$ cat config.mk
export PLATFORM = ihp-sg13g2
export DESIGN_NAME = memory_system
export DESIGN_NICKNAME = d
export VERILOG_FILES = /design/src/rtl/memory_system.sv
export SDC_FILE = /design/constraint.sdc
export NUM_CORES = 2
export LEC_CHECK = 0
export BUFFER_PORTS_ARGS = -buffer_cell sg13g2_buf_4
export CAP_MARGIN = 40
export CORE_ASPECT_RATIO = 0.9
export CORE_UTILIZATION = 55
export CTS_CLUSTER_DIAMETER = 150
export DETAILED_ROUTE_END_ITERATION = 10
export PLACE_DENSITY_LB_ADDON = 0.05
export REMOVE_ABC_BUFFERS = 1
export SLEW_MARGIN = 10
export SYNTH_ARGS = -nofsm -noshare
export SYNTH_HDL_FRONTEND = slang
export SYNTH_SLANG_ARGS = --single-unit
$ cat constraint.sdc
create_clock -name clk -period 5.8 [get_ports clk]
set_input_delay 1.16 -clock clk [delete_from_list [all_inputs] [get_ports clk]]
set_output_delay 1.16 -clock clk [all_outputs]
set_load 0.05 [all_outputs]
$ cat src/rtl/memory_system.sv
// Datapath with an 8-entry register bank, ALU, shifter, flag register, and MAR/MDR/IR
// around a 2**DATA_WIDTH-word memory. There is no FSM; every load is driven directly by an input enable.
module memory_system #(
    parameter int DATA_WIDTH = 8
) (
    input  logic                  clk,
    input  logic                  rst,
    input  logic                  ir_sclr,
    input  logic                  mar_sclr,
    input  logic                  enaf,
    input  logic [2:0]            selop,
    input  logic [1:0]            shamt,
    input  logic                  bank_wr_en,
    input  logic [2:0]            busB_addr,
    input  logic [2:0]            busC_addr,
    input  logic                  ir_en,
    input  logic                  mar_en,
    input  logic                  wr_rdn,
    input  logic                  mdr_alu_n,
    input  logic                  mdr_en,
    output logic [DATA_WIDTH-1:0] busC_m,
    output logic [DATA_WIDTH-1:0] bus_alu_m,
    output logic [DATA_WIDTH-1:0] PC_m,
    output logic [DATA_WIDTH-1:0] DPTR_m,
    output logic [DATA_WIDTH-1:0] A_m,
    output logic [DATA_WIDTH-1:0] TEMP_m,
    output logic [DATA_WIDTH-1:0] ACC_m,
    output logic [4:0]            instruction,
    output logic                  C,
    output logic                  N,
    output logic                  P,
    output logic                  Z
);
    localparam int W     = DATA_WIDTH;
    localparam int DEPTH = 1 << W;

    logic [W-1:0] bank [8];
    logic [W-1:0] mar;
    logic [W-1:0] mdr;
    logic [4:0]   ir_op;
    // Memory contents start at zero and are never touched by rst.
    logic [W-1:0] mem [DEPTH] = '{default: '0};

    logic [W-1:0] bus_b;
    logic [W-1:0] bus_c;
    logic [W-1:0] alu_x;
    logic [W-1:0] alu_out;
    logic [W-1:0] shift_out;
    logic         alu_carry;

    assign bus_b = bank[busB_addr];
    assign alu_x = bank[3'b111];

    always_comb begin
        alu_out   = '0;
        alu_carry = 1'b0;
        case (selop)
            3'b000: alu_out = bus_b;
            3'b001: {alu_carry, alu_out} = {1'b0, alu_x} + {1'b0, bus_b};
            3'b010: begin
                alu_out   = alu_x - bus_b;
                alu_carry = (alu_x < bus_b);
            end
            3'b011: alu_out = alu_x & bus_b;
            3'b100: alu_out = alu_x | bus_b;
            3'b101: alu_out = alu_x ^ bus_b;
            3'b110: {alu_carry, alu_out} = {1'b0, bus_b} + (W+1)'(1);
            3'b111: begin
                alu_out   = bus_b - W'(1);
                alu_carry = (bus_b == '0);
            end
            default: alu_out = '0;
        endcase
    end

    always_comb begin
        shift_out = alu_out;
        case (shamt)
            2'b01:   shift_out = {alu_out[W-2:0], 1'b0};
            2'b10:   shift_out = {1'b0, alu_out[W-1:1]};
            2'b11:   shift_out = {alu_out[0], alu_out[W-1:1]};
            default: shift_out = alu_out;
        endcase
    end

    assign bus_c = mdr_alu_n ? mdr : shift_out;

    always_ff @(posedge clk or posedge rst) begin
        if (rst) begin
            for (int i = 0; i < 8; i++) bank[i] <= '0;
        end else if (bank_wr_en) begin
            bank[busC_addr] <= bus_c;
        end
    end

    always_ff @(posedge clk or posedge rst) begin
        if (rst) begin
            C <= 1'b0;
            N <= 1'b0;
            P <= 1'b0;
            Z <= 1'b0;
        end else if (enaf) begin
            C <= alu_carry;
            N <= shift_out[W-1];
            P <= ~^shift_out;
            Z <= (shift_out == '0);
        end
    end

    always_ff @(posedge clk or posedge rst) begin
        if (rst)           mar <= '0;
        else if (mar_sclr) mar <= '0;
        else if (mar_en)   mar <= bus_b;
    end

    always_ff @(posedge clk or posedge rst) begin
        if (rst)         mdr <= '0;
        else if (mdr_en) mdr <= wr_rdn ? shift_out : mem[mar];
    end

    // Memory write happens only when MDR is not loading, so MDR drives the old value in.
    always_ff @(posedge clk) begin
        if (!rst && !mdr_en && wr_rdn) mem[mar] <= mdr;
    end

    // Only the opcode field of IR is observable, so only those bits are stored.
    always_ff @(posedge clk or posedge rst) begin
        if (rst)          ir_op <= '0;
        else if (ir_sclr) ir_op <= '0;
        else if (ir_en)   ir_op <= mdr[W-1:W-5];
    end

    assign busC_m      = bus_c;
    assign bus_alu_m   = shift_out;
    assign PC_m        = bank[3'b000];
    assign DPTR_m      = bank[3'b001];
    assign A_m         = bank[3'b010];
    assign TEMP_m      = bank[3'b011];
    assign ACC_m       = bank[3'b111];
    assign instruction = ir_op;

endmodule

==> flow_summary.html <==
<table>
<tr><th>Metric</th><th>Value</th></tr>
<tr><th colspan="2">Global routing</th></tr>
<tr><td>Vias in the first global route</td><td>65100</td></tr>
<tr><td>Antenna violations before repair</td><td>5</td></tr>
<tr><td>All-Layer GR Usage</td><td>12.5%</td></tr>
<tr><td>Pin count of the biggest net entering global routing</td><td>17</td></tr>
<tr><td>Congestion Overflow GR</td><td>0</td></tr>
<tr><td>First-pass GRT wire length</td><td>539000 um</td></tr>
<tr><th colspan="2">Logic synthesis</th></tr>
<tr><td>Synth warn</td><td>1</td></tr>
<tr><td>Post-synthesis instance area</td><td>183000 sq um</td></tr>
<tr><td>Simple-gate share of the synthesized area</td><td>3.67%</td></tr>
<tr><td>Share of the synthesized netlist area taken by xor and xnor gates</td><td>0.135%</td></tr>
<tr><td>Part of the Yosys area used for sequential elements</td><td>57.2%</td></tr>
<tr><td>Mux cell area share after synthesis</td><td>32.7%</td></tr>
<tr><td>Post-synthesis sequential element count</td><td>2137</td></tr>
<tr><td>Primary flip-flop cell chosen by synthesis mapping</td><td>sg13g2_dfrbpq_1</td></tr>
<tr><td>Post-synthesis compound-gate area fraction</td><td>2.29%</td></tr>
<tr><td>Fraction of synthesized cell area taken by the top area cell type</td><td>57.2%</td></tr>
<tr><td>Number of standard cells after synthesis</td><td>6908</td></tr>
<tr><td>Synth unique cells</td><td>44</td></tr>
<tr><td>Main area contributors after synthesis</td><td>sg13g2_dfrbpq_1 (57%), sg13g2_mux2_1 (19%), sg13g2_mux4_1 (14%)</td></tr>
<tr><td>Cell taking the most area after synthesis</td><td>sg13g2_dfrbpq_1</td></tr>
<tr><td>Post-synthesis area per instance</td><td>26.5 sq um</td></tr>
<tr><td>Dominant combinational cell family by area after synthesis</td><td>multiplexers</td></tr>
<tr><th colspan="2">Pwr</th></tr>
<tr><td>Leak pwr</td><td>8700 nW</td></tr>
<tr><td>Worst supply voltage drop on vdd</td><td>0.00532 V</td></tr>
<tr><td>Total power per unit cell area</td><td>195 nW/um^2</td></tr>
<tr><th colspan="2">STA</th></tr>
<tr><td>Fin crit share</td><td>93.9%</td></tr>
<tr><td>Final max-slew violation count</td><td>0</td></tr>
<tr><td>Worst Clk Skew</td><td>12.0 ps</td></tr>
<tr><td>Transition time at the pin with the least slew margin</td><td>1080 ps</td></tr>
<tr><td>Final critical path time including I/O delays and setup</td><td>5450 ps</td></tr>
<tr><td>Total negative setup slack</td><td>0 ps</td></tr>
<tr><td>Fmax</td><td>184 MHz</td></tr>
<tr><td>RSZ-0062 raised after global routing</td><td>false</td></tr>
<tr><td>Hold Violations, Final</td><td>0</td></tr>
<tr><td>Max-fanout violation count</td><td>1</td></tr>
<tr><td>Setup violation total in the final timing report</td><td>0</td></tr>
<tr><td>Worst slew slack as a fraction of its limit</td><td>56.9%</td></tr>
<tr><th colspan="2">Route</th></tr>
<tr><td>Post-detailed-routing wire length</td><td>373000 um</td></tr>
<tr><td>Number of remaining DRC errors</td><td>0</td></tr>
<tr><td>Via count normalized by instance count</td><td>6.31</td></tr>
<tr><td>Residual antenna-violating net count after detailed routing</td><td>0</td></tr>
<tr><td>Routed length per placed instance</td><td>39.3 um</td></tr>
<tr><td>DRT Pass-1 Iters</td><td>5</td></tr>
<tr><td>DRC violation total after the first TritonRoute iteration</td><td>2814</td></tr>
<tr><td>Vias</td><td>59900</td></tr>
<tr><th colspan="2">Worst setup path</th></tr>
<tr><td>Delay of the slowest critical-path stage</td><td>620 ps</td></tr>
<tr><td>Setup crit end kind</td><td>output port</td></tr>
<tr><td>WP data arrival</td><td>4290 ps</td></tr>
<tr><td>Slowest stage cell, crit path</td><td>sg13g2_a221oi_1</td></tr>
<tr><td>Cell chain of the critical path</td><td>buf_4 &gt; buf_1 &gt; mux2_1 &gt; mux4_1 &gt; buf_1 &gt; buf_1 &gt; nand3_1 &gt; a221oi_1 &gt; o21ai_1 &gt; nand4_1 &gt; a221oi_1 &gt; a221oi_1 &gt; mux2_1 &gt; buf_4</td></tr>
<tr><td>Critical path launch point type</td><td>primary input</td></tr>
<tr><td>Kind of critical path</td><td>primary input to output port</td></tr>
<tr><td>CP required</td><td>4640 ps</td></tr>
<tr><td>Top fanout value on the critical path</td><td>8</td></tr>
<tr><th colspan="2">Floorplan</th></tr>
<tr><td>Die boundary width</td><td>643 um</td></tr>
<tr><td>Initial core utilization</td><td>55.3%</td></tr>
<tr><td>DIE AREA</td><td>374000 sq um</td></tr>
<tr><td>Die Height</td><td>582 um</td></tr>
<tr><td>Number of well taps</td><td>0</td></tr>
<tr><td>Standard-cell rows</td><td>144</td></tr>
<tr><td>Core region area</td><td>331000 sq um</td></tr>
<tr><td>Top-level port count</td><td>87</td></tr>
<tr><th colspan="2">Clocking</th></tr>
<tr><td>Hold buffer count at CTS</td><td>0</td></tr>
<tr><td>CTS tree</td><td>done</td></tr>
<tr><td>Source-to-sink clock delay at the later pin of the worst-skew pair</td><td>450 ps</td></tr>
<tr><td>Post-cts sizing count</td><td>0</td></tr>
<tr><td>Library cell used as clock root buffer</td><td>sg13g2_buf_16</td></tr>
<tr><td>CTS HTree Levels</td><td>6</td></tr>
<tr><td>Deepest clock path buffer count</td><td>4</td></tr>
<tr><td>Post-CTS Setup Repair Bufs</td><td>0</td></tr>
<tr><td>Clock net sink count</td><td>2137</td></tr>
<tr><td>Clock-pin transition on the worst setup and hold timing paths</td><td>20 ps</td></tr>
<tr><td>Number of buffers created by CTS</td><td>349</td></tr>
<tr><th colspan="2">Hold path</th></tr>
<tr><td>Hold crit path type</td><td>flop to flop</td></tr>
<tr><th colspan="2">Placed design</th></tr>
<tr><td>Routability congestion estimate from global placement</td><td>0.489</td></tr>
<tr><td>Count of buffers inserted at the top-level ports</td><td>86</td></tr>
<tr><td>Placed inst area</td><td>199000 sq um</td></tr>
<tr><td>Half-perimeter wire length after detailed placement</td><td>283000 um</td></tr>
<tr><th colspan="2">Layout</th></tr>
<tr><td>Design Area, Final</td><td>216000 sq um</td></tr>
<tr><td>Commonest cells after routing, fill and taps aside</td><td>sg13g2_dfrbpq_1 (2137), sg13g2_tiehi (2048), sg13g2_mux2_1 (1909)</td></tr>
<tr><td>Most common cell after layout, fill and taps aside</td><td>sg13g2_dfrbpq_1</td></tr>
<tr><td>Share of layout cells above drive strength 1</td><td>5.65%</td></tr>
<tr><td>Synth-to-layout area growth</td><td>18.3%</td></tr>
<tr><td>Net count of the finished layout</td><td>9481</td></tr>
<tr><th colspan="2">Job</th></tr>
<tr><td>Maximum capacitance violations</td><td>0</td></tr>
<tr><th colspan="2">Run status</th></tr>
<tr><td>Status</td><td>complete, but fails checks</td></tr>
<tr><td>Violated checks</td><td>fanout limit</td></tr>
</table>
==> power breakdown <==
group / switching, mW / internal [mW]
Clock: 4.69 / 9.68
Combinational: 3.82 / 3.14
Sequential: 0.309 / 20.6
==> stage by stage <==
step	utilization [%]	setup WS, ps	hold slack, ps	total power [mW]	cells
2_1_floorplan	-	-12580	262	31.7	8070
3_3_place_gp	60.1	634	270	28.0	9107
3_5_place_dp	60.1	461	275	28.0	9108
4_1_cts	65.4	446	282	42.3	9495
5_1_grt	65.4	221	292	43.3	9495
6_report	65.4	354	281	42.3	9496
==> worst max-delay path, delay by kind of cell <==
family                 cells  cell delay (ps)
AOI/OAI and AO/OA          4             1190
buffers and inverters      5              890
and+or+nand+nor            2              360
muxes                      3              690
==> cell families after synthesis <==
| family | after synthesis |
|---|---|
| muxes | 2570 |
| other | 1 |
| buffers and inverters | 916 |
| DFF | 2137 |
| AOI/OAI and AO/OA | 432 |
| xor gates and xnor gates | 17 |
| and+or+nand+nor | 835 |
==> flip-flops by register name (all words and copies together), names as in the netlist <==
name,flops
TEMP_m,8
mdr,8
N,1
ACC_m,8
DPTR_m,8
P,1
A_m,8
mar,8
PC_m,8
C,1
mem,2048
instruction,5
Z,1
bank,24
==> cell usage after synthesis, types with 18 or more instances <==
master,n
sg13g2_mux4_1,658
sg13g2_and2_1,35
sg13g2_buf_1,805
sg13g2_buf_8,23
sg13g2_a21oi_1,53
sg13g2_nor2_1,102
sg13g2_a221oi_1,21
sg13g2_nand3_1,21
sg13g2_nor2b_1,18
sg13g2_nand2b_1,27
sg13g2_dfrbpq_1,2137
sg13g2_nand2_1,529
sg13g2_inv_1,23
sg13g2_mux2_1,1909
sg13g2_buf_2,39
sg13g2_o21ai_1,284
sg13g2_nor3_1,24
sg13g2_a22oi_1,64
==> metal layers <==
layer   up-vias  GRT usage (%)  wire [um]
Metal1    30600              -          -
Metal2    28400           28.0     185000
Metal3      842           22.2     181000
Metal4       14          0.232       6830
Metal5        -         0.0206        246
==> layout make-up <==
class | count | area [sq um]
Fill cell | 14300 | 114000
Sequential cell | 2137 | 105000
Multi-Input combinational cell | 3854 | 70900
Clock buffer | 386 | 17500
Tie cell | 2048 | 14900
Timing Repair Buffer | 1038 | 8240
Inverter | 31 | 191
Clock inverter | 1 | 5.44
Antenna cell | 1 | 5.44
==> path summary, 6_finish.rpt <==
path	to	slack, ps	startpoint	cells after the start
min	mem[101][5]	280	mem[101][5]	2
min in group asynchronous	bank[28]	1080	rst	2
max	busC_m[4]	350	busB_addr[2]	14
max reg2reg	mdr[3]	1860	mar[0]	13
max in group asynchronous	instruction[0]	3770	rst	6
min reg2reg	mem[101][5]	280	mem[101][5]	2
(Power assumes the default switching activity.)
